This design was run with modified .lib files in place of the original ASAP7 PDK's. Gate delays, capacitances and power were changed (see the excerpt below), so these are not the results of the original ASAP7. The PDK's .lef, .gds and wire RC files are unchanged.

$ cat src/rtl/read_manager_if.sv
// Read-path bundle between the read controller, the DQ/DQS pad capture and
// the external CRC block. The slave modport is the read manager itself.
interface read_manager_if #(
    parameter int pDRAM_SIZE = 4
);
    localparam int W = 2 * pDRAM_SIZE;

    // Controller side: command, latched-at-start configuration
    logic         enable_i;
    logic         rd_en_i;
    logic [1:0]   burstlength_i;
    logic [2:0]   precycle_i;
    logic [1:0]   postcycle_i;
    logic         dram_crc_en_i;
    logic [7:0]   pre_pattern_i;

    // Pad side. Handshake rule: dq_i/dqs_i are meaningful only in a cycle
    // where their own *_valid_i is high; there is no backpressure (no ready),
    // so every qualified sample is consumed or ignored in the cycle it appears.
    logic [W-1:0] dq_i;
    logic         dq_valid_i;
    logic [1:0]   dqs_i;
    logic         dqs_valid_i;

    // CRC block side
    logic [W-1:0] crc_code_i;
    logic [W-1:0] crc_data_o;
    logic         crc_enable_o;

    // Results and status
    logic [W-1:0] rd_data_o;
    logic         rd_data_valid_o;
    logic         rd_done_o;
    logic         preamble_err_o;
    logic         timeout_err_o;
    logic         crc_err_o;
    logic         busy_o;
    logic [2:0]   state_dbg_o;

    modport slave (
        input  enable_i, rd_en_i, burstlength_i, precycle_i, postcycle_i,
               dram_crc_en_i, pre_pattern_i, dq_i, dq_valid_i, dqs_i,
               dqs_valid_i, crc_code_i,
        output crc_data_o, crc_enable_o, rd_data_o, rd_data_valid_o,
               rd_done_o, preamble_err_o, timeout_err_o, crc_err_o, busy_o,
               state_dbg_o
    );

    modport master (
        output enable_i, rd_en_i, burstlength_i, precycle_i, postcycle_i,
               dram_crc_en_i, pre_pattern_i, dq_i, dq_valid_i, dqs_i,
               dqs_valid_i, crc_code_i,
        input  crc_data_o, crc_enable_o, rd_data_o, rd_data_valid_o,
               rd_done_o, preamble_err_o, timeout_err_o, crc_err_o, busy_o,
               state_dbg_o
    );
endinterface

$ cat src/rtl/read_manager.sv
// DRAM read-return manager: waits for DQS, checks the read preamble, captures
// the data burst, feeds the CRC block (with BL8 padding), checks the received
// CRC word and times the postamble. All outputs are registered.
module read_manager #(
    parameter int pDRAM_SIZE = 4
) (
    input  logic          clk_i,
    input  logic          rst_i,
    read_manager_if.slave bus
);
    localparam int W = 2 * pDRAM_SIZE;

    typedef enum logic [2:0] {
        IDLE, WAIT_DQS, PREAMBLE, DATA, PAD, CRC, CHECK, POSTAMBLE
    } state_t;

    state_t       state_q, state_d;
    logic [3:0]   cnt_q, cnt_d;
    // Latched configuration, stored as "index of the last cycle"
    logic [3:0]   data_last_q, data_last_d;
    logic [1:0]   pre_last_q, pre_last_d;
    logic [1:0]   post_last_q, post_last_d;
    logic         crc_on_q, crc_on_d;
    logic         bl8_q, bl8_d;
    logic [W-1:0] rx_crc_q, rx_crc_d;

    logic [W-1:0] rd_data_q, rd_data_d, crc_data_q, crc_data_d;
    logic         rd_valid_q, rd_valid_d, crc_en_q, crc_en_d;
    logic         done_q, done_d, perr_q, perr_d, terr_q, terr_d;
    logic         cerr_q, cerr_d, busy_q, busy_d;

    logic         beat;
    logic [1:0]   exp_dqs;

    // A data/pad/crc cycle counts only with both qualifiers and a 10 strobe
    assign beat = bus.dq_valid_i && bus.dqs_valid_i && (bus.dqs_i == 2'b10);

    // Expected preamble strobe pair for preamble cycle cnt_q (MSB pair first)
    always_comb begin
        case (cnt_q[1:0])
            2'd0:    exp_dqs = bus.pre_pattern_i[7:6];
            2'd1:    exp_dqs = bus.pre_pattern_i[5:4];
            2'd2:    exp_dqs = bus.pre_pattern_i[3:2];
            default: exp_dqs = bus.pre_pattern_i[1:0];
        endcase
    end

    // Next-state, counter, config latch and registered-output values
    always_comb begin
        state_d     = state_q;
        cnt_d       = cnt_q;
        data_last_d = data_last_q;
        pre_last_d  = pre_last_q;
        post_last_d = post_last_q;
        crc_on_d    = crc_on_q;
        bl8_d       = bl8_q;
        rx_crc_d    = rx_crc_q;
        rd_data_d   = '0;
        crc_data_d  = '0;
        rd_valid_d  = 1'b0;
        crc_en_d    = 1'b0;
        done_d      = 1'b0;
        perr_d      = 1'b0;
        terr_d      = 1'b0;
        cerr_d      = 1'b0;

        case (state_q)
            IDLE: begin
                if (bus.rd_en_i) begin
                    state_d  = WAIT_DQS;
                    cnt_d    = '0;
                    crc_on_d = bus.dram_crc_en_i;
                    bl8_d    = (bus.burstlength_i == 2'b01);
                    case (bus.burstlength_i)
                        2'b01:   data_last_d = 4'd3;
                        2'b10:   data_last_d = 4'd15;
                        default: data_last_d = 4'd7;
                    endcase
                    if (bus.precycle_i == 3'd0 || bus.precycle_i > 3'd4)
                        pre_last_d = 2'd3;
                    else
                        pre_last_d = 2'(bus.precycle_i - 3'd1);
                    post_last_d = (bus.postcycle_i == 2'd0) ? 2'd0 : bus.postcycle_i - 2'd1;
                end
            end
            WAIT_DQS: begin
                // The first qualified strobe is already preamble cycle 0
                if (bus.dqs_valid_i) begin
                    if (bus.dqs_i == bus.pre_pattern_i[7:6]) begin
                        if (pre_last_q == 2'd0) begin
                            state_d = DATA;
                            cnt_d   = '0;
                        end else begin
                            state_d = PREAMBLE;
                            cnt_d   = 4'd1;
                        end
                    end else begin
                        state_d = IDLE;
                        perr_d  = 1'b1;
                    end
                end else if (cnt_q == 4'd15) begin
                    state_d = IDLE;
                    terr_d  = 1'b1;
                end else begin
                    cnt_d = cnt_q + 4'd1;
                end
            end
            PREAMBLE: begin
                if (bus.dqs_valid_i && bus.dqs_i == exp_dqs) begin
                    if (cnt_q[1:0] == pre_last_q) begin
                        state_d = DATA;
                        cnt_d   = '0;
                    end else begin
                        cnt_d = cnt_q + 4'd1;
                    end
                end else begin
                    state_d = IDLE;
                    perr_d  = 1'b1;
                end
            end
            DATA: begin
                if (beat) begin
                    rd_data_d  = bus.dq_i;
                    rd_valid_d = 1'b1;
                    if (crc_on_q) begin
                        crc_data_d = bus.dq_i;
                        crc_en_d   = 1'b1;
                    end
                    if (cnt_q == data_last_q) begin
                        cnt_d = '0;
                        if (bl8_q && crc_on_q) state_d = PAD;
                        else if (crc_on_q)     state_d = CRC;
                        else                   state_d = POSTAMBLE;
                    end else begin
                        cnt_d = cnt_q + 4'd1;
                    end
                end
            end
            PAD: begin
                // BL8 is padded to BL16 length with all-ones for the CRC block
                if (beat) begin
                    crc_data_d = '1;
                    crc_en_d   = 1'b1;
                    if (cnt_q[1:0] == 2'd3) begin
                        state_d = CRC;
                        cnt_d   = '0;
                    end else begin
                        cnt_d = cnt_q + 4'd1;
                    end
                end
            end
            CRC: begin
                if (beat) begin
                    rx_crc_d = bus.dq_i;
                    state_d  = CHECK;
                end
            end
            CHECK: begin
                cerr_d  = (bus.crc_code_i != rx_crc_q);
                state_d = POSTAMBLE;
                cnt_d   = '0;
            end
            POSTAMBLE: begin
                if (cnt_q[1:0] == post_last_q) begin
                    state_d = IDLE;
                    done_d  = 1'b1;
                end else begin
                    cnt_d = cnt_q + 4'd1;
                end
            end
            default: state_d = IDLE;
        endcase

        // Disable wins over everything: quiet return to IDLE, no pulses
        if (!bus.enable_i) begin
            state_d    = IDLE;
            cnt_d      = '0;
            rd_data_d  = '0;
            crc_data_d = '0;
            rd_valid_d = 1'b0;
            crc_en_d   = 1'b0;
            done_d     = 1'b0;
            perr_d     = 1'b0;
            terr_d     = 1'b0;
            cerr_d     = 1'b0;
        end

        busy_d = (state_d != IDLE);
    end

    // State, counter and latched configuration
    always_ff @(posedge clk_i or negedge rst_i) begin
        if (!rst_i) begin
            state_q     <= IDLE;
            cnt_q       <= '0;
            data_last_q <= '0;
            pre_last_q  <= '0;
            post_last_q <= '0;
            crc_on_q    <= 1'b0;
            bl8_q       <= 1'b0;
            rx_crc_q    <= '0;
        end else begin
            state_q     <= state_d;
            cnt_q       <= cnt_d;
            data_last_q <= data_last_d;
            pre_last_q  <= pre_last_d;
            post_last_q <= post_last_d;
            crc_on_q    <= crc_on_d;
            bl8_q       <= bl8_d;
            rx_crc_q    <= rx_crc_d;
        end
    end

    // Registered outputs
    always_ff @(posedge clk_i or negedge rst_i) begin
        if (!rst_i) begin
            rd_data_q  <= '0;
            crc_data_q <= '0;
            rd_valid_q <= 1'b0;
            crc_en_q   <= 1'b0;
            done_q     <= 1'b0;
            perr_q     <= 1'b0;
            terr_q     <= 1'b0;
            cerr_q     <= 1'b0;
            busy_q     <= 1'b0;
        end else begin
            rd_data_q  <= rd_data_d;
            crc_data_q <= crc_data_d;
            rd_valid_q <= rd_valid_d;
            crc_en_q   <= crc_en_d;
            done_q     <= done_d;
            perr_q     <= perr_d;
            terr_q     <= terr_d;
            cerr_q     <= cerr_d;
            busy_q     <= busy_d;
        end
    end

    assign bus.rd_data_o       = rd_data_q;
    assign bus.rd_data_valid_o = rd_valid_q;
    assign bus.crc_data_o      = crc_data_q;
    assign bus.crc_enable_o    = crc_en_q;
    assign bus.rd_done_o       = done_q;
    assign bus.preamble_err_o  = perr_q;
    assign bus.timeout_err_o   = terr_q;
    assign bus.crc_err_o       = cerr_q;
    assign bus.busy_o          = busy_q;
    assign bus.state_dbg_o     = state_q;
endmodule

$ cat src/flat_wrapper.sv
// flat-port wrapper written by rule: the top's interface ports become plain ports
module read_manager_flat 
#(
    parameter int pDRAM_SIZE = 4
)
  (clk_i, rst_i, bus_enable_i, bus_rd_en_i, bus_burstlength_i, bus_precycle_i, bus_postcycle_i, bus_dram_crc_en_i, bus_pre_pattern_i, bus_dq_i, bus_dq_valid_i, bus_dqs_i, bus_dqs_valid_i, bus_crc_code_i, bus_crc_data_o, bus_crc_enable_o, bus_rd_data_o, bus_rd_data_valid_o, bus_rd_done_o, bus_preamble_err_o, bus_timeout_err_o, bus_crc_err_o, bus_busy_o, bus_state_dbg_o);
  read_manager_if #(.pDRAM_SIZE(pDRAM_SIZE)) bus_i ();
  input  logic clk_i;
  input  logic rst_i;
  input wire logic [$bits(bus_i.enable_i)-1:0] bus_enable_i;
  input wire logic [$bits(bus_i.rd_en_i)-1:0] bus_rd_en_i;
  input wire logic [$bits(bus_i.burstlength_i)-1:0] bus_burstlength_i;
  input wire logic [$bits(bus_i.precycle_i)-1:0] bus_precycle_i;
  input wire logic [$bits(bus_i.postcycle_i)-1:0] bus_postcycle_i;
  input wire logic [$bits(bus_i.dram_crc_en_i)-1:0] bus_dram_crc_en_i;
  input wire logic [$bits(bus_i.pre_pattern_i)-1:0] bus_pre_pattern_i;
  input wire logic [$bits(bus_i.dq_i)-1:0] bus_dq_i;
  input wire logic [$bits(bus_i.dq_valid_i)-1:0] bus_dq_valid_i;
  input wire logic [$bits(bus_i.dqs_i)-1:0] bus_dqs_i;
  input wire logic [$bits(bus_i.dqs_valid_i)-1:0] bus_dqs_valid_i;
  input wire logic [$bits(bus_i.crc_code_i)-1:0] bus_crc_code_i;
  output wire logic [$bits(bus_i.crc_data_o)-1:0] bus_crc_data_o;
  output wire logic [$bits(bus_i.crc_enable_o)-1:0] bus_crc_enable_o;
  output wire logic [$bits(bus_i.rd_data_o)-1:0] bus_rd_data_o;
  output wire logic [$bits(bus_i.rd_data_valid_o)-1:0] bus_rd_data_valid_o;
  output wire logic [$bits(bus_i.rd_done_o)-1:0] bus_rd_done_o;
  output wire logic [$bits(bus_i.preamble_err_o)-1:0] bus_preamble_err_o;
  output wire logic [$bits(bus_i.timeout_err_o)-1:0] bus_timeout_err_o;
  output wire logic [$bits(bus_i.crc_err_o)-1:0] bus_crc_err_o;
  output wire logic [$bits(bus_i.busy_o)-1:0] bus_busy_o;
  output wire logic [$bits(bus_i.state_dbg_o)-1:0] bus_state_dbg_o;
  assign bus_i.enable_i = bus_enable_i;
  assign bus_i.rd_en_i = bus_rd_en_i;
  assign bus_i.burstlength_i = bus_burstlength_i;
  assign bus_i.precycle_i = bus_precycle_i;
  assign bus_i.postcycle_i = bus_postcycle_i;
  assign bus_i.dram_crc_en_i = bus_dram_crc_en_i;
  assign bus_i.pre_pattern_i = bus_pre_pattern_i;
  assign bus_i.dq_i = bus_dq_i;
  assign bus_i.dq_valid_i = bus_dq_valid_i;
  assign bus_i.dqs_i = bus_dqs_i;
  assign bus_i.dqs_valid_i = bus_dqs_valid_i;
  assign bus_i.crc_code_i = bus_crc_code_i;
  assign bus_crc_data_o = bus_i.crc_data_o;
  assign bus_crc_enable_o = bus_i.crc_enable_o;
  assign bus_rd_data_o = bus_i.rd_data_o;
  assign bus_rd_data_valid_o = bus_i.rd_data_valid_o;
  assign bus_rd_done_o = bus_i.rd_done_o;
  assign bus_preamble_err_o = bus_i.preamble_err_o;
  assign bus_timeout_err_o = bus_i.timeout_err_o;
  assign bus_crc_err_o = bus_i.crc_err_o;
  assign bus_busy_o = bus_i.busy_o;
  assign bus_state_dbg_o = bus_i.state_dbg_o;
  read_manager #(.pDRAM_SIZE(pDRAM_SIZE)) u_core (.clk_i(clk_i), .rst_i(rst_i), .bus(bus_i));
endmodule
$ cat config.mk
export PLATFORM = asap7
export DESIGN_NAME = read_manager_flat
export DESIGN_NICKNAME = d
export VERILOG_FILES = /design/src/rtl/read_manager_if.sv /design/src/rtl/read_manager.sv /design/src/flat_wrapper.sv
export SDC_FILE = /design/constraint.sdc
export NUM_CORES = 1
export LEC_CHECK = 0
export BUFFER_PORTS_ARGS = -buffer_cell BUFx4_ASAP7_75t_R
export CAP_MARGIN = 25
export CORE_UTILIZATION = 55
export CORNER = TC
export DETAILED_ROUTE_END_ITERATION = 7
export GPL_TIMING_DRIVEN = 0
export PLACE_DENSITY = 0.77
export SYNTH_ARGS = -nofsm -noshare
export SYNTH_HDL_FRONTEND = slang
export SYNTH_SLANG_ARGS = --single-unit
export TC_NLDM_LIB_FILES = /design/modified/asap7sc7p5t_AO_RVT_TT_nldm_211120.lib /design/modified/asap7sc7p5t_INVBUF_RVT_TT_nldm_220122.lib /design/modified/asap7sc7p5t_OA_RVT_TT_nldm_211120.lib /design/modified/asap7sc7p5t_SIMPLE_RVT_TT_nldm_211120.lib /design/modified/asap7sc7p5t_SEQ_RVT_TT_nldm_220123.lib
$ cat constraint.sdc
# times in ps, capacitances in fF
create_clock -name clk_i -period 600 [get_ports clk_i]
set_input_delay 60 -clock clk_i [delete_from_list [all_inputs] [get_ports clk_i]]
set_output_delay 60 -clock clk_i [all_outputs]
set_load 2 [all_outputs]
$ cat asap7_excerpts/config.mk
# Some lines of asap7/config.mk
# The design's config.mk overrides what is set with ?=.
export DONT_USE_CELLS          = *x1p*_ASAP7* *xp*_ASAP7*
export DONT_USE_CELLS          += SDF* ICG*
export IO_PLACER_H             ?= M4
export IO_PLACER_V             ?= M5
export PLACE_DENSITY ?= 0.60
export MIN_ROUTING_LAYER       ?= M2
export MIN_CLK_ROUTING_LAYER   ?= M4
export MAX_ROUTING_LAYER       ?= M7
$ cat asap7_excerpts/tech.lef
# Some lines of asap7/lef/asap7_tech_1x_201209.lef
LAYER M2
  TYPE ROUTING ;
  DIRECTION HORIZONTAL ;
  WIDTH 0.018 ;
  PITCH 0.045 0.036 ;
END M2
LAYER M3
  TYPE ROUTING ;
  DIRECTION VERTICAL ;
  PITCH 0.036 ;
  WIDTH 0.018 ;
END M3
LAYER M4
  TYPE ROUTING ;
  DIRECTION HORIZONTAL ;
  PITCH 0.048 ;
  WIDTH 0.024 ;
END M4
LAYER M5
  TYPE ROUTING ;
  DIRECTION VERTICAL ;
  PITCH 0.048 ;
  WIDTH 0.024 ;
END M5
LAYER M6
  TYPE ROUTING ;
  DIRECTION HORIZONTAL ;
  PITCH 0.064 ;
  WIDTH 0.032 ;
END M6
LAYER M7
  TYPE ROUTING ;
  DIRECTION VERTICAL ;
  PITCH 0.064 ;
  WIDTH 0.032 ;
  TYPE ROUTING ;
  DIRECTION VERTICAL ;
END M7
# Some lines of asap7/lef/asap7sc7p5t_28_R_1x_220121a.lef
SITE asap7sc7p5t
  CLASS CORE ;
  SIZE 0.054 BY 0.270 ;
END asap7sc7p5t
$ cat asap7_excerpts/setRC.tcl
# Some lines of asap7/setRC.tcl
# kohm/um and fF/um, for estimates until the routed wires are extracted.
set_layer_rc -layer M2 -resistance 4.62311E-02 -capacitance 1.84542E-01
set_layer_rc -layer M3 -resistance 3.63251E-02 -capacitance 1.53955E-01
set_layer_rc -layer M4 -resistance 2.03083E-02 -capacitance 1.89434E-01
set_layer_rc -layer M5 -resistance 1.93005E-02 -capacitance 1.71593E-01
set_layer_rc -layer M6 -resistance 1.18619E-02 -capacitance 1.76146E-01
set_layer_rc -layer M7 -resistance 1.25311E-02 -capacitance 1.47030E-01
set_wire_rc -signal -resistance 3.23151E-02 -capacitance 1.73323E-01
set_wire_rc -clock -resistance 5.13971E-02 -capacitance 1.44549E-01
$ cat asap7_excerpts/modified/cells.lib
/* modified .lib (not the original values) */
/* An excerpt, not the whole library; the values are the modified ones that the flow read. It holds,
   for a selection of cell families, the type with the most total area after synthesis (run 1). It
   also covers part of the worst setup path after synthesis (run 1). Some of that path's arcs have
   their delay table, with only the index points near the path's slews and loads. Of an arc's
   conditions, only those that set its delay on the path are kept. Further tables are examples, with
   their first few index points only. All files have the units and conditions of the first. Other
   cells, attributes and tables are omitted. */
/* /design/modified/asap7sc7p5t_AO_RVT_TT_nldm_211120.lib (modified) */
library (asap7sc7p5t_AO_RVT_TT_nldm_211120) {
  delay_model : table_lookup;
  capacitive_load_unit (1,ff);
  leakage_power_unit : "1pW";
  time_unit : "1ps";
  voltage_unit : "1V";
  nom_voltage : 0.7;
  lu_table_template (delay_template_7x7_x1) {
    variable_1 : input_net_transition;
    variable_2 : total_output_net_capacitance;
  }
  cell (AO21x1_ASAP7_75t_R) {
    area : 0.08748;
    leakage_power () {
      value : 234.173;
    }
    pin (Y) {
      direction : output;
      function : "(A1 * A2) + (B)";
    }
    pin (A1) {
      direction : input;
      capacitance : 0.683911;
    }
    pin (A2) {
      direction : input;
      capacitance : 0.701125;
    }
    pin (B) {
      direction : input;
      capacitance : 0.702007;
    }
  }
  cell (AO21x2_ASAP7_75t_R) {
    area : 0.10206;
    pin (Y) {
      direction : output;
      function : "(A1 * A2) + (B)";
      timing () {
        related_pin : "A2";
        timing_sense : positive_unate;
        timing_type : combinational;
        cell_rise (delay_template_7x7_x1) {
          index_1 ("10, 20");
          index_2 ("1.44, 2.88");
          values ( \
            "29.0644, 33.9316", \
            "33.0835, 38.0239" \
          );
        }
      }
    }
    pin (A1) {
      direction : input;
      capacitance : 0.684297;
    }
    pin (A2) {
      direction : input;
      capacitance : 0.703314;
    }
    pin (B) {
      direction : input;
      capacitance : 0.704109;
    }
  }
}
/* /design/modified/asap7sc7p5t_INVBUF_RVT_TT_nldm_220122.lib (modified) */
library (asap7sc7p5t_INVBUF_RVT_TT_nldm_211120) {
  lu_table_template (delay_template_7x7_x1) {
    variable_1 : input_net_transition;
    variable_2 : total_output_net_capacitance;
  }
  cell (BUFx2_ASAP7_75t_R) {
    area : 0.0729;
    leakage_power () {
      value : 184.175;
    }
    pin (Y) {
      direction : output;
      function : "A";
    }
    pin (A) {
      direction : input;
      capacitance : 0.683877;
    }
  }
  cell (BUFx6f_ASAP7_75t_R) {
    area : 0.1458;
    pin (Y) {
      direction : output;
      function : "A";
      timing () {
        related_pin : "A";
        timing_sense : positive_unate;
        timing_type : combinational;
        cell_fall (delay_template_7x7_x1) {
          index_1 ("10, 20, 40");
          index_2 ("5.76, 11.52");
          values ( \
            "26.5151, 31.5258", \
            "31.2269, 36.2381", \
            "39.3711, 44.5563" \
          );
        }
      }
    }
    pin (A) {
      direction : input;
      capacitance : 1.53967;
    }
  }
  cell (INVx1_ASAP7_75t_R) {
    area : 0.04374;
    leakage_power () {
      value : 113.061;
    }
    pin (Y) {
      direction : output;
      function : "!A";
      timing () {
        related_pin : "A";
        timing_sense : negative_unate;
        timing_type : combinational;
        cell_rise (delay_template_7x7_x1) {
          index_1 ("5, 10, 20");
          index_2 ("0.72, 1.44, 2.88");
          values ( \
            "7.39065, 10.5301, 16.6658", \
            "9.30832, 12.429, 18.5248", \
            "12.4047, 16.3374, 22.6461" \
          );
        }
      }
    }
    pin (A) {
      direction : input;
      capacitance : 0.743914;
    }
  }
}
/* /design/modified/asap7sc7p5t_OA_RVT_TT_nldm_211120.lib (modified) */
library (asap7sc7p5t_OA_RVT_TT_nldm_211120) {
  lu_table_template (delay_template_7x7_x1) {
    variable_1 : input_net_transition;
    variable_2 : total_output_net_capacitance;
  }
  cell (OA21x2_ASAP7_75t_R) {
    area : 0.10206;
    leakage_power () {
      value : 268.511;
    }
    pin (Y) {
      direction : output;
      function : "(A1 * B) + (A2 * B)";
    }
    pin (A1) {
      direction : input;
      capacitance : 0.660074;
    }
    pin (A2) {
      direction : input;
      capacitance : 0.69602;
    }
    pin (B) {
      direction : input;
      capacitance : 0.681458;
    }
  }
  cell (OA33x2_ASAP7_75t_R) {
    area : 0.1458;
    pin (Y) {
      direction : output;
      function : "(A1 * B1) + (A1 * B2) + (A1 * B3) + (A2 * B1) + (A2 * B2) + (A2 * B3) + (A3 * B1) + (A3 * B2) + (A3 * B3)";
      timing () {
        related_pin : "B1";
        timing_sense : positive_unate;
        timing_type : combinational;
        when : "(A1 * !A2 * !A3 * !B2 * !B3)";
        cell_fall (delay_template_7x7_x1) {
          index_1 ("20, 40");
          index_2 ("1.44, 2.88, 5.76");
          values ( \
            "64.7938, 72.3336, 84.0291", \
            "70.6771, 78.2008, 89.8942" \
          );
        }
      }
    }
    pin (A1) {
      direction : input;
      capacitance : 0.613746;
    }
    pin (A2) {
      direction : input;
      capacitance : 0.578138;
    }
    pin (A3) {
      direction : input;
      capacitance : 0.655025;
    }
    pin (B1) {
      direction : input;
      capacitance : 0.653146;
    }
    pin (B2) {
      direction : input;
      capacitance : 0.630078;
    }
    pin (B3) {
      direction : input;
      capacitance : 0.696231;
    }
  }
}
/* /design/modified/asap7sc7p5t_SIMPLE_RVT_TT_nldm_211120.lib (modified) */
library (asap7sc7p5t_SIMPLE_RVT_TT_nldm_211120) {
  lu_table_template (delay_template_7x7_x1) {
    variable_1 : input_net_transition;
    variable_2 : total_output_net_capacitance;
  }
  power_lut_template (power_template_7x7_x1) {
    variable_1 : input_transition_time;
    variable_2 : total_output_net_capacitance;
  }
  cell (AND2x2_ASAP7_75t_R) {
    area : 0.08748;
    leakage_power () {
      value : 298.074;
    }
    pin (Y) {
      direction : output;
      function : "(A * B)";
      timing () {
        related_pin : "A";
        timing_sense : positive_unate;
        timing_type : combinational;
        cell_rise (delay_template_7x7_x1) {
          index_1 ("5, 10, 20");
          index_2 ("1.44, 2.88, 5.76");
          values ( \
            "19.2292, 22.775, 28.9356", \
            "20.4278, 23.963, 30.1472", \
            "22.7123, 26.2414, 32.4099" \
          );
        }
      }
      internal_power () {
        related_pin : "B";
        rise_power (power_template_7x7_x1) {
          index_1 ("5, 10");
          index_2 ("1.44, 2.88, 5.76");
          values ( \
            "0.201362, 0.210478, 0.219812", \
            "0.197472, 0.206488, 0.216037" \
          );
        }
      }
    }
    pin (A) {
      direction : input;
      capacitance : 0.439827;
    }
    pin (B) {
      direction : input;
      capacitance : 0.478953;
    }
  }
  cell (NAND2x1_ASAP7_75t_R) {
    area : 0.08748;
    leakage_power () {
      value : 204.368;
    }
    pin (Y) {
      direction : output;
      function : "(!A) + (!B)";
    }
    pin (A) {
      direction : input;
      capacitance : 0.871361;
    }
    pin (B) {
      direction : input;
      capacitance : 0.871491;
    }
  }
  cell (NAND2x2_ASAP7_75t_R) {
    area : 0.1458;
    pin (Y) {
      direction : output;
      function : "(!A) + (!B)";
      timing () {
        related_pin : "A";
        timing_sense : negative_unate;
        timing_type : combinational;
        cell_rise (delay_template_7x7_x1) {
          index_1 ("5, 10, 20");
          index_2 ("1.44, 2.88, 5.76");
          values ( \
            "15.5651, 20.1496, 28.7798", \
            "18.1223, 22.6443, 31.5439", \
            "23.6256, 28.2219, 37.0492" \
          );
        }
      }
    }
    pin (A) {
      direction : input;
      capacitance : 1.6914;
    }
    pin (B) {
      direction : input;
      capacitance : 1.79478;
    }
  }
  cell (NOR2x1_ASAP7_75t_R) {
    area : 0.08748;
    leakage_power () {
      value : 178.076;
    }
    pin (Y) {
      direction : output;
      function : "(!A * !B)";
      timing () {
        related_pin : "A";
        timing_sense : negative_unate;
        timing_type : combinational;
        cell_rise (delay_template_7x7_x1) {
          index_1 ("5, 10");
          index_2 ("0.72, 1.44, 2.88");
          values ( \
            "13.5794, 17.6844, 25.7713", \
            "15.7793, 19.9168, 28.0457" \
          );
        }
      }
    }
    pin (A) {
      direction : input;
      capacitance : 1.02139;
    }
    pin (B) {
      direction : input;
      capacitance : 1.03752;
    }
  }
  cell (OR2x2_ASAP7_75t_R) {
    area : 0.08748;
    pin (Y) {
      direction : output;
      function : "(A) + (B)";
      timing () {
        related_pin : "B";
        timing_sense : positive_unate;
        timing_type : combinational;
        cell_fall (delay_template_7x7_x1) {
          index_1 ("20, 40, 80");
          index_2 ("1.44, 2.88, 5.76");
          values ( \
            "34.6986, 39.0475, 46.2855", \
            "42.2479, 46.6622, 53.937", \
            "52.9019, 57.5132, 65.0178" \
          );
        }
      }
    }
    pin (A) {
      direction : input;
      capacitance : 0.582725;
    }
    pin (B) {
      direction : input;
      capacitance : 0.598879;
    }
  }
  cell (OR3x1_ASAP7_75t_R) {
    area : 0.08748;
    leakage_power () {
      value : 126.447;
    }
    pin (Y) {
      direction : output;
      function : "(A) + (B) + (C)";
    }
    pin (A) {
      direction : input;
      capacitance : 0.680235;
    }
    pin (B) {
      direction : input;
      capacitance : 0.636021;
    }
    pin (C) {
      direction : input;
      capacitance : 0.63635;
    }
  }
  cell (TIEHIx1_ASAP7_75t_R) {
    area : 0.04374;
    leakage_power () {
      value : 0.982053;
    }
    pin (H) {
      direction : output;
      function : "1";
    }
  }
  cell (XNOR2x2_ASAP7_75t_R) {
    area : 0.16038;
    leakage_power () {
      value : 267.287;
    }
    pin (Y) {
      direction : output;
      function : "(A * B) + (!A * !B)";
      timing () {
        related_pin : "A";
        timing_sense : positive_unate;
        timing_type : combinational;
        when : "B";
        cell_rise (delay_template_7x7_x1) {
          index_1 ("5, 10");
          index_2 ("1.44, 2.88");
          values ( \
            "25.2488, 29.5099", \
            "26.5801, 30.8406" \
          );
        }
      }
      internal_power () {
        related_pin : "B";
        when : "!A";
        rise_power (power_template_7x7_x1) {
          index_1 ("5, 10, 20");
          index_2 ("1.44, 2.88, 5.76");
          values ( \
            "0.592526, 0.60201, 0.61133", \
            "0.587736, 0.596826, 0.605805", \
            "0.580681, 0.589772, 0.599261" \
          );
        }
      }
    }
    pin (A) {
      direction : input;
      capacitance : 1.19637;
    }
    pin (B) {
      direction : input;
      capacitance : 1.15663;
    }
  }
}
/* /design/modified/asap7sc7p5t_SEQ_RVT_TT_nldm_220123.lib (modified) */
library (asap7sc7p5t_SEQ_RVT_TT_nldm_220123) {
  lu_table_template (delay_template_7x7) {
    variable_1 : input_net_transition;
    variable_2 : total_output_net_capacitance;
  }
  power_lut_template (passive_power_template_7x1) {
    variable_1 : input_transition_time;
  }
  cell (DFFASRHQNx1_ASAP7_75t_R) {
    area : 0.37908;
    leakage_power () {
      value : 429.947;
    }
    pin (QN) {
      direction : output;
      function : "IQN";
      timing () {
        related_pin : "CLK";
        timing_sense : non_unate;
        timing_type : rising_edge;
        cell_fall (delay_template_7x7) {
          index_1 ("5, 10, 20");
          index_2 ("2.88, 5.76, 11.52");
          values ( \
            "104.857, 125.807, 159.526", \
            "107.555, 128.504, 162.231", \
            "112.798, 133.751, 167.48" \
          );
        }
      }
    }
    pin (CLK) {
      direction : input;
      capacitance : 0.476786;
      internal_power () {
        when : "(!D * !RESETN * !SETN * !QN)";
        rise_power (passive_power_template_7x1) {
          index_1 ("5, 10, 20");
          values ( \
            "0.267014, 0.264108, 0.259228" \
          );
        }
      }
    }
    pin (D) {
      direction : input;
      capacitance : 0.578529;
    }
    pin (RESETN) {
      direction : input;
      capacitance : 0.761984;
    }
    pin (SETN) {
      direction : input;
      capacitance : 1.11183;
    }
    ff (IQN,IQNN) {
      clear : "!SETN";
      clocked_on : "CLK";
      next_state : "!D";
      preset : "!RESETN";
    }
  }
}
The following results are with the modified .lib, not the original.
# Cells and area after synthesis (run 1), for the excerpt's cell types
# synth_cell_usage
cell,n,total_area_um2
DFFASRHQNx1,47,17.817
XNOR2x2,17,2.726
AND2x2,22,1.925
AO21x1,22,1.925
INVx1,44,1.925
OA21x2,14,1.429
NOR2x1,14,1.225
NAND2x1,13,1.137
BUFx2,11,0.802
OR3x1,9,0.787
OR2x2,5,0.437
BUFx6f,1,0.146
NAND2x2,1,0.146
OA33x2,1,0.146
AO21x2,1,0.102
TIEHIx1,1,0.044
types not in the excerpt (16),66,7.363
total,289,40.080

# Slew, load and delay along the worst setup path after synthesis (run 1)
# No wires, ideal clock.
# synth_path_start
path_kind,reg2reg
launch_clock_arrival_ps,0.0
# synth_path_arcs
cell,arc,edges,in_slew_ps,load_fF,arc_delay_ps,out_arrival_ps
DFFASRHQNx1,CLK -> QN,rise -> fall,0.0,4.75,115.8,115.8
OR2x2,B -> Y,fall -> fall,78.0,0.46,49.3,165.0
OA211x2,B -> Y,fall -> fall,13.3,0.58,57.2,222.2
OA211x2,A1 -> Y,fall -> fall,20.4,0.65,53.4,275.6
OA33x2,B1 -> Y,fall -> fall,20.8,2.03,68.1,343.7
OA211x2,A1 -> Y,fall -> fall,30.8,1.54,61.5,405.2
BUFx6f,A -> Y,fall -> fall,25.7,7.57,35.1,440.4
NAND2x2,A -> Y,fall -> rise,18.2,0.70,20.3,460.6
AO21x2,A2 -> Y,rise -> rise,19.7,0.58,30.0,490.6
# synth_path_end
t_arrival_ps,490.6
required_time_ps,567.1
slack_ps,76.5

The following results are with the modified .lib, not the original.
==> metrics.cfg, run 1 <==
[placement]
placedCellCount=462
port-buffer-count=65
detailed_place_hpwl_um=598
place.gp.congestion=0.527

[finish]
nets=461
inserted_diodes=0
layout.filler_cells=408
area.growth.synth_to_final_pct=30.4
stdcell_count=484
post_route_cells_drive_above_1_share_pct=40.3

[timing]
setup-violations-final=0
final_max_slew_viol_count=0
fin_crit_sh_pct=92.2
grt_setup_unrepaired=no
finalHoldViolCount=0
hold_slack_ps=9.61
period_needed_ps=553
setup_tns_ps=0
worst_pin_slew_ps=139
maxSlewHeadroom_pct=56.6
final_skew_ps=8.45
fmax_mhz=1810

[routing]
detail_route.vias_per_cell=6.17
wire_length_reported_by_the_detailed_router_um=777
avgRoutedWirePerCell_um=1.61
first_pass_iters=3
via_count=2988
drc_errors=0
drt_iter0_markers=52
ant_nets=0

[die]
num_io_pins=66
floorplan.core_area_um2=71.0
die-area_um2=111
initial_utilization_pct=56.5
placementRows=31
die_height_um=10.5
die_w_um=10.5

[clock_tree]
cts.repair.resized=0
tritoncts=done
clk_transition_reported_paths_ps=57
cts_setup_buffers=0
htree_levels=2
worst_skew_pair.late_latency_ps=82
holdBufCountCts=12
clock_sink_count=47
ctsLongestPathBuffers=2
cts_buffers=5
cts.root.buffer_cell=BUFx2_ASAP7_75t_R

[global_routing]
grt_first_pass_wirelength_um=1280
gr-usage-all-layers_pct=8.94
vias_in_the_first_global_route=2775
largest_net_degree_at_the_start_of_global_routing=45
globalRouteOverflowTotal=0

[synthesis]
yosys.cell_count.top_type=DFFASRHQNx1_ASAP7_75t_R
synth_cell_type_count=32
syn_area_per_cell_um2=0.139
main_combinational_cell_family_by_area_after_synthesis=simple AND/OR/NAND/NOR gates
syn_area_um2=40.1
synthTopCellsByArea=DFFASRHQNx1_ASAP7_75t_R (44%), XNOR2x2_ASAP7_75t_R (6.8%), AND2x2_ASAP7_75t_R (4.8%)
yosys_most_used_dff=DFFASRHQNx1_ASAP7_75t_R
synthAdderAreaFrac_pct=0
synth_xor_xnor_area_share_pct=7.20
synth_compound_gate_area_share_pct=17.4
netlist_instances=289
synth_async_sr_flop_share_pct=100
ys_ff_latch=47
synth_simple_gate_area_share_pct=23.3
synth.cells.most_frequent=DFFASRHQNx1_ASAP7_75t_R (47), INVx1_ASAP7_75t_R (44), AND2x2_ASAP7_75t_R (22), AND3x1_ASAP7_75t_R (22), AO21x1_ASAP7_75t_R (22)
synth-seq-area-share_pct=44.5
leading_area_contributor_after_synthesis=DFFASRHQNx1_ASAP7_75t_R
yosys_warnings=1
synth_top_area_share_pct=44.5

[critical_path]
critical_path.cell_chain=OR2x2 -> OA211x2 -> OA211x2 -> OA33x2 -> OA211x2 -> BUFx6f -> NAND2x2 -> AO21x2
worstSetupPathType=reg -> reg
critPathMaxStageDelay_ps=148
cp-end-kind=flip-flop
worst_setup_path_start_kind=flip-flop
worst_path_most_repeated_cell=OA211x2_ASAP7_75t_R
worstPathRequired_ps=665
worst-path-max-fanout=8
cp_data_arrival_time_ps=619
cp_slowest_cell=DFFASRHQNx1_ASAP7_75t_R

[run_status]
run_status=complete, no violations

[hold_path]
worst_hold_path_type=in -> reg

[power]
static-leakage-power_nw=68.0
ir_drop_uv=908
power.density_cell_area_nw_per_um2=3020

[flow_run]
max-cap-violations=0

## routing by layer
layer	wire, um	share of wire (%)	track usage [%]
M3	369	47	17.4
M4	87	11	2.81
M2	279	36	20.4
M7	0	0	0
M6	0	0	0
M5	40	5.1	3.42
## cell families (layout without fill, tap and decap cells)
family                 Yosys count  in the layout
AO/OA/AOI/OAI                   64             64
XOR/XNOR                        18             18
buffers and inverters           58            145
flip-flops                      47             47
other                            1             47
AND/OR/NAND/NOR                101            101
## sequential cells by signal, indices dropped and copies added, names as in the netlist, 2 cells and up
register                flops
u_core.bus.rd_data_o        8
u_core.bus.crc_data_o       8
u_core.cnt_q                4
u_core.bus.state_dbg_o      3
u_core.rx_crc_q             8
u_core.post_last_q          2
u_core.data_last_q          3
u_core.pre_last_q           2
## final cells by class
type	instances	area [um2]	area share, %
clock inverters	2	0.160	0.307
flip-flops and latches	47	17.8	34.1
plain buffers	13	1.04	1.98
clock buffers	6	0.539	1.03
inverters	45	1.98	3.79
well taps	62	1.81	3.46
repair buffers	79	7.65	14.6
tie cells	47	2.06	3.93
multi-input cells	183	19.2	36.7
## worst paths after layout
check	startpoint	endpoint	slack [ps]	cells past startpoint
setup / recovery	u_core.cnt_q[0]$_DFFE_PN0P_	u_core.cnt_q[1]$_DFFE_PN0P_	47	8
hold / removal	bus_dqs_valid_i	u_core.bus.timeout_err_o$_DFF_PN0_	10	3
setup reg to reg	u_core.cnt_q[0]$_DFFE_PN0P_	u_core.cnt_q[1]$_DFFE_PN0P_	47	8
hold reg to reg	u_core.data_last_q[1]$_DFFE_PN0P_	u_core.data_last_q[1]$_DFFE_PN0P_	95	1
max in group asynchronous	rst_i	u_core.bus.crc_data_o[5]$_DFF_PN0_	475	4
min in group asynchronous	rst_i	u_core.bus.crc_data_o[4]$_DFF_PN0_	20	3
## per-stage QoR
stage	instance area [um2]	total power, W	setup WS [ps]	util [%]
after floorplan	42.1	0.0000982	76.5	-
after global placement	50.5	0.000111	58.3	71.2
after detailed placement	50.5	0.000112	55.7	71.2
after CTS	52.1	0.000158	47.8	73.4
after global routing	52.3	0.000164	34.7	73.6
final	52.3	0.000158	46.6	73.6
## power breakdown
part           switching, W  internal [W]  leakage, nW  total [W]
logic             0.0000216     0.0000230         55.6  0.0000447
clock network     0.0000322     0.0000149         1.18  0.0000471
registers        0.00000274     0.0000635         11.2  0.0000662
total             0.0000565      0.000101         68.0   0.000158
## layout by cell type (no fill, tap or decap), drive strengths merged, types with 2 or more instances in the layout
cell type and count:
AO21 23, AND4 7, AND2 22, INV 47, NOR3 2, OR4 4, DFFASRHQN 47, OA211 6
AO32 3, OAI21 5, AO221 2, XNOR2 17, AOI211 4, AOI21 4, NAND2 14, OR2 5
OR3 9, NAND3 2, AND3 22, TIEHI 47, OA21 14, NOR2 14, BUF 98
## worst max-delay path: cells and delay by family (launching register included)
| family | cells | cell delay [ps] |
|---|---|---|
| AO/OA/AOI/OAI | 5 | 279 |
| AND/OR/NAND/NOR | 2 | 74 |
| buffers and inverters | 1 | 36 |
| flip-flops | 1 | 148 |
(Power assumes the default switching activity.)
==> inputs of run 2 (changes only) <==
Settings changed: CORE_UTILIZATION 55 to 50, PLACE_DENSITY 0.77 to 0.74.
Clock period 600 ps to 460 ps, I/O delays scaled along.
The following results are with the modified .lib, not the original.
==> run 2 against run 1 <==
  * The run now ends with setup timing unresolved
  * Critical path depth rose by 1
  * Largest cell class unchanged
  * Sequential power rose by 30%
  * Sequential share of layout area fell by 1.3 points
  * Highest routed layer unchanged
  * First-iteration DRC count fell by 12%
  * Power rose by 33%
==> metrics.cfg, run 2 (synthesis results as in run 1) <==
[timing]
fmax_mhz=1900  ; +5.0%
final_skew_ps=10.3  ; +1.90 ps
grt_setup_unrepaired=yes
final_max_slew_viol_count=0  ; unchanged
worst_pin_slew_ps=111  ; -27.5 ps
setup_tns_ps=-306  ; -306 ps
setup-violations-final=8  ; +8
finalHoldViolCount=0  ; unchanged
hold_slack_ps=7.62  ; -2.00 ps
fin_crit_sh_pct=115  ; +22 points
layout_setup_ws_ps=-67.1  ; -114 ps
period_needed_ps=527  ; -26.4 ps
maxSlewHeadroom_pct=65.2  ; +8.6 points

[finish]
mostFrequentLayoutCells=BUFx4_ASAP7_75t_R (65), DFFASRHQNx1_ASAP7_75t_R (47), TIEHIx1_ASAP7_75t_R (47)
post_route_cells_drive_above_1_share_pct=43.7  ; +3.4 points
stdcell_count=506  ; +4.5%
mostFrequentLayoutCell=BUFx4_ASAP7_75t_R
post-route-util_pct=70.5  ; -3.1 points
inserted_diodes=0  ; unchanged
area.growth.synth_to_final_pct=35.4
layout.filler_cells=421  ; +3.2%
nets=481  ; +4.3%

[global_routing]
vias_in_the_first_global_route=2845  ; +2.5%
grtUsagem2_pct=19.0  ; -1.4 points
grtUsagem3_pct=16.6  ; -0.76 points
largest_net_degree_at_the_start_of_global_routing=48  ; +6.7%
m4_usage_pct=2.66  ; -0.15 points
grt.busiest_layer=M2
gr-usage-all-layers_pct=8.40  ; -0.53 points
globalRouteOverflowTotal=0  ; unchanged
grt_first_pass_wirelength_um=1330  ; +4.5%

[power]
power.switching_w=0.0000754  ; +33%
power.density_cell_area_nw_per_um2=3880  ; +28%
internal_power_w=0.000135  ; +33%
static-leakage-power_nw=72.1  ; +6.1%
power_switching_share_pct=35.7  ; about the same
p_comb_share_pct=29.9  ; +1.6 points
ir_drop_uv=1380  ; +52%
clock_network_power_share_pct=29.4  ; -0.4 points
total_power_w=0.000211  ; +33%
power_frac_seq_pct=40.7  ; -1.2 points

[die]
die_height_um=11.0  ; +4.0%
initial_utilization_pct=52.1  ; -4.4 points
floorplan.core_area_um2=77.0  ; +8.5%
die_w_um=11.0  ; +4.0%
placementRows=32  ; +3.2%
die-area_um2=120  ; +8.1%
num_io_pins=66  ; unchanged

[placement]
detailed_place_hpwl_um=602  ; +0.52%
place.gp.congestion=0.541  ; +2.6%
placedCellCount=464  ; +0.43%
port-buffer-count=65  ; unchanged

[clock_tree]
ctsLongestPathBuffers=2  ; unchanged
worst_skew_pair.late_latency_ps=84  ; +2 ps
tritoncts=done
cts_buffers=5  ; unchanged
htree_levels=2  ; unchanged
clk_transition_reported_paths_ps=63  ; +6 ps
clock_sink_count=47  ; unchanged
cts.root.buffer_cell=BUFx2_ASAP7_75t_R

[routing]
wire_length_reported_by_the_detailed_router_um=796  ; +2.4%
drc_errors=0  ; unchanged
drt_iter0_markers=46  ; -12%
first_pass_iters=3  ; unchanged
avgRoutedWirePerCell_um=1.57  ; -2.0%
detail_route.vias_per_cell=6.01  ; -2.7%
ant_nets=0  ; unchanged
via_count=3041  ; +1.8%

[critical_path]
worst_setup_path_start_kind=flip-flop
cp_slowest_cell=DFFASRHQNx1_ASAP7_75t_R
worstPathRequired_ps=527  ; -138 ps
timing.critical_path.buf_inv=2  ; +1
worst_path_most_repeated_cell=OA211x2_ASAP7_75t_R
cp-end-kind=flip-flop
critical_path.cell_chain=BUFx3 -> OR2x2 -> OA211x2 -> OA211x2 -> OA33x2 -> OA211x2 -> BUFx6f -> NAND2x2 -> AO21x2
worstSetupPathType=reg -> reg
worst-path-max-fanout=8  ; unchanged
cp_data_arrival_time_ps=594  ; -25 ps
critPathMaxStageDelay_ps=107  ; -41 ps
cp_top_family=compound AO/OA/AOI/OAI gates

[run_status]
run_status=complete, but fails checks
failed_checks=setup timing

[hold_path]
worst_hold_path_type=in -> reg

[flow_run]
max-cap-violations=0  ; unchanged

==> run 2: routing by layer <==
metal | vias to the layer above | wire length (um) | part of all wire (%)
M4 | 36 | 94 | 12
M3 | 204 | 377 | 47
M5 | 0 | 34 | 4.3
M2 | 1589 | 290 | 36
M7 | - | 0 | 0
M6 | 0 | 0 | 0
M1 | 1212 | - | -
==> run 2: worst reg2reg max path: stages, from the launching register on <==
cell	delay, ps
DFFASRHQNx1_ASAP7_75t_R	107
BUFx3_ASAP7_75t_R	42
OR2x2_ASAP7_75t_R	33
OA211x2_ASAP7_75t_R	56
OA211x2_ASAP7_75t_R	54
OA33x2_ASAP7_75t_R	67
OA211x2_ASAP7_75t_R	64
BUFx6f_ASAP7_75t_R	38
NAND2x2_ASAP7_75t_R	19
AO21x2_ASAP7_75t_R	31
==> run 2: power by group through the flow <==
stage	clock network, W	registers [W]	logic [W]
final	0.0000619	0.0000858	0.0000631
after global routing	0.0000660	0.0000862	0.0000659
after CTS	0.0000625	0.0000860	0.0000620
after detailed placement	0	0.0000896	0.0000559
after global placement	0	0.0000895	0.0000555
after floorplan	0	0.0000891	0.0000390
==> run 2: worst paths after layout <==
kind                                                    from                                  end  slack, ps  cells after the start
max in group asynchronous                              rst_i  u_core.bus.state_dbg_o[0]$_DFF_PN0_        395                      4
hold reg to reg            u_core.data_last_q[3]$_DFFE_PN0P_    u_core.data_last_q[3]$_DFFE_PN0P_         98                      1
setup reg to reg                 u_core.cnt_q[0]$_DFFE_PN0P_          u_core.cnt_q[1]$_DFFE_PN0P_        -67                      9
min in group asynchronous                              rst_i    u_core.data_last_q[2]$_DFFE_PN0P_         20                      4
hold / removal                                   bus_dq_i[2]       u_core.rx_crc_q[2]$_DFFE_PN0P_          8                      3
setup / recovery                 u_core.cnt_q[0]$_DFFE_PN0P_          u_core.cnt_q[1]$_DFFE_PN0P_        -67                      9
==> run 2: what timing repair did <==
item	4_1_cts	5_1_grt
endpoints found under the setup margin	7	14
pin swaps	9	8
setup buffers	6	0
endpoints found under the hold margin	78	5
hold buffers	24	4
==> run 2: per-stage QoR <==
step                instance area, um2  setup WS [ps]
global route                      54.3          -79.2
CTS                               53.8          -66.9
global placement                  50.6          -77.5
detailed placement                50.6          -83.1
floorplan                         42.1          -58.9
finish                            54.3          -67.1
==> run 2: area by class of cell <==
class                   count  area, um2  share of cell area, %
clock buffers               6      0.539                  0.994
multi-input cells         183       19.4                   35.7
repair buffers             99       9.36                   17.2
tie cells                  47       2.06                   3.79
plain buffers              13       1.11                   2.04
clock inverters             2      0.160                  0.295
flip-flops and latches     47       17.8                   32.8
well taps                  64       1.87                   3.44
inverters                  45       2.00                   3.68
==> inputs of run 3 (changes only) <==
Settings changed: CORE_ASPECT_RATIO from default to 1.1.
The following results are with the modified .lib, not the original.
==> run 3 against run 2 <==
  * The flow still finishes with violations (setup timing)
  * Global-route usage rose by 0.37 points
  * Via count rose by 1.8%
  * Core utilization fell by 0.82 points
  * Worst setup slack got worse by 4.7 ps
  * Die area barely moved
  * Sequential power barely moved
  * Flip-flop and latch count did not move
==> metrics.cfg, run 3 (synthesis results as in run 1) <==
[routing]
routed.top_layer=M5
drc_errors=0  ; unchanged
via_count=3096  ; +1.8%
ant_nets=0  ; unchanged
wire_length_reported_by_the_detailed_router_um=806  ; +1.3%
wl_m2_um=270  ; -6.9%
avgRoutedWirePerCell_um=1.58  ; +0.27%
drt_iter0_markers=120  ; +160%
first_pass_iters=2  ; -1
detailroute.wirelength.m3_um=424  ; +12%
dr_wl_m4_um=79  ; -16%
detail_route.vias_per_cell=6.06  ; +0.81%

[placement]
port-buffer-count=65  ; unchanged
placedCellCount=468  ; +0.86%
dp_slack_ps=-86.4  ; -3.23 ps
detailed_place_hpwl_um=610  ; +1.4%
place.gp.congestion=0.517  ; -4.5%

[global_routing]
vias_in_the_first_global_route=3030  ; +6.5%
grt_first_pass_wirelength_um=1350  ; +1.5%
gr-usage-all-layers_pct=8.77  ; +0.37 points
largest_net_degree_at_the_start_of_global_routing=48  ; unchanged
globalRouteOverflowTotal=0  ; unchanged

[die]
num_io_pins=66  ; unchanged
die_w_um=10.5  ; -3.8%
placementRows=34  ; +6.3%
floorplan.core_area_um2=77.8  ; +1.1%
die-area_um2=120  ; about the same
initial_utilization_pct=51.5  ; -0.57 points
die_height_um=11.4  ; +4.0%

[timing]
period_needed_ps=532  ; +4.74 ps
final_max_slew_viol_count=0  ; unchanged
finalHoldViolCount=0  ; unchanged
grt_setup_unrepaired=yes
final_skew_ps=9.79  ; -0.554 ps
fmax_mhz=1880  ; -0.89%
layout_setup_ws_ps=-71.8  ; -4.74 ps
fin_crit_sh_pct=116  ; +1.0 points
worst_pin_slew_ps=96.9  ; -14.4 ps
maxSlewHeadroom_pct=69.7  ; +4.5 points
setup-violations-final=8  ; unchanged

[finish]
inserted_diodes=0  ; unchanged
stdcell_count=511  ; +0.99%
area.growth.synth_to_final_pct=35.3  ; about the same
post_route_cells_drive_above_1_share_pct=43.6  ; -0.099 points
post-route-util_pct=69.7  ; -0.82 points
nets=482  ; +0.21%
mostFrequentLayoutCells=BUFx4_ASAP7_75t_R (65), DFFASRHQNx1_ASAP7_75t_R (47), TIEHIx1_ASAP7_75t_R (47)
mostFrequentLayoutCell=BUFx4_ASAP7_75t_R

[clock_tree]
clock_sink_count=47  ; unchanged
htree_levels=2  ; unchanged
ctsLongestPathBuffers=2  ; unchanged
cts.root.buffer_cell=BUFx2_ASAP7_75t_R
cts_buffers=5  ; unchanged
worst_skew_pair.late_latency_ps=84  ; about the same
clk_transition_reported_paths_ps=63  ; about the same
tritoncts=done

[critical_path]
worst_r2r_path_depth=9  ; unchanged
worst_setup_path_start_kind=flip-flop
worst-path-max-fanout=8  ; unchanged
worstSetupPathType=reg -> reg
reg2reg_slack_ps=-72  ; -5 ps
cp_data_arrival_time_ps=597  ; +3 ps
cp-end-kind=flip-flop
worstReg2RegEnd=u_core.cnt_q[1]$_DFFE_PN0P_
worstPathRequired_ps=525  ; about the same
worstReg2RegStart=u_core.cnt_q[0]$_DFFE_PN0P_

[run_status]
run_status=complete, but fails checks
failed_checks=setup timing

[flow_run]
max-cap-violations=0  ; unchanged

[hold_path]
worst_hold_path_type=in -> reg
worst_min_path_start=bus_burstlength_i[1]
hold_depth=4  ; +1
holdPathEnd=u_core.data_last_q[3]$_DFFE_PN0P_

[power]
total_power_w=0.000208  ; -1.5%
ir_drop_uv=1350  ; -1.6%
power.density_cell_area_nw_per_um2=3830  ; -1.5%
static-leakage-power_nw=71.9  ; -0.32%

run 3: timing repair:
action	in CTS	in global routing
hold buffers	28	0
endpoints found under the hold margin	80	0
setup endpoints to repair	12	12
setup buffers	5	2
pin swaps	8	3
gates cloned	0	0
run 3: how the worst max path moves through the flow:
stage                           startpoint                           to  cells past startpoint
5_1_grt        u_core.cnt_q[0]$_DFFE_PN0P_  u_core.cnt_q[2]$_DFFE_PN0P_                      9
4_1_cts        u_core.cnt_q[0]$_DFFE_PN0P_  u_core.cnt_q[1]$_DFFE_PN0P_                      9
2_1_floorplan  u_core.cnt_q[0]$_DFFE_PN0P_  u_core.cnt_q[1]$_DFFE_PN0P_                      8
3_3_place_gp   u_core.cnt_q[0]$_DFFE_PN0P_  u_core.cnt_q[1]$_DFFE_PN0P_                      8
6_report       u_core.cnt_q[0]$_DFFE_PN0P_  u_core.cnt_q[1]$_DFFE_PN0P_                      9
3_5_place_dp   u_core.cnt_q[0]$_DFFE_PN0P_  u_core.cnt_q[1]$_DFFE_PN0P_                      8
run 3: critical path, cell delays in order, from the launching register on:
cell and delay, ps:
DFFASRHQNx1_ASAP7_75t_R 106, BUFx3_ASAP7_75t_R 43, OR2x2_ASAP7_75t_R 34, OA211x2_ASAP7_75t_R 56
OA211x2_ASAP7_75t_R 55, OA33x2_ASAP7_75t_R 69, OA211x2_ASAP7_75t_R 64, BUFx6f_ASAP7_75t_R 37
NAND2x2_ASAP7_75t_R 18, AO21x2_ASAP7_75t_R 31
run 3: layout make-up:
class | instances | area [um2]
sequential | 47 | 17.8
multi-input combinational | 183 | 19.3
buffer | 13 | 1.11
inverter | 45 | 2.00
tap | 68 | 1.98
clock buffer | 5 | 0.365
timing repair buffer | 100 | 9.39
fill | 428 | 23.6
clock inverter | 3 | 0.248
tie | 47 | 2.06
run 3: per-layer routing:
layer / global-route usage (%) / vias up
M1: - / 1214
M2: 17.4 / 1665
M3: 19.9 / 178
M4: 2.51 / 39
M5: 2.62 / 0
M6: 0 / 0
M7: 0 / -
run 3: report_power, final:
group	leakage [nW]	internal (W)	switching, W
clock	1.08	0.0000148	0.0000433
combinational	59.6	0.0000334	0.0000301
sequential	11.2	0.0000828	0.00000311
run 3: per-stage QoR:
stage	setup TNS [ps]	area [um2]	hold slack, ps
global route	-439	54.2	1.29
floorplan	-224	42.1	13.0
detailed placement	-389	50.7	68.7
global placement	-352	50.7	68.6
CTS	-321	54.0	1.64
finish	-353	54.2	2.43
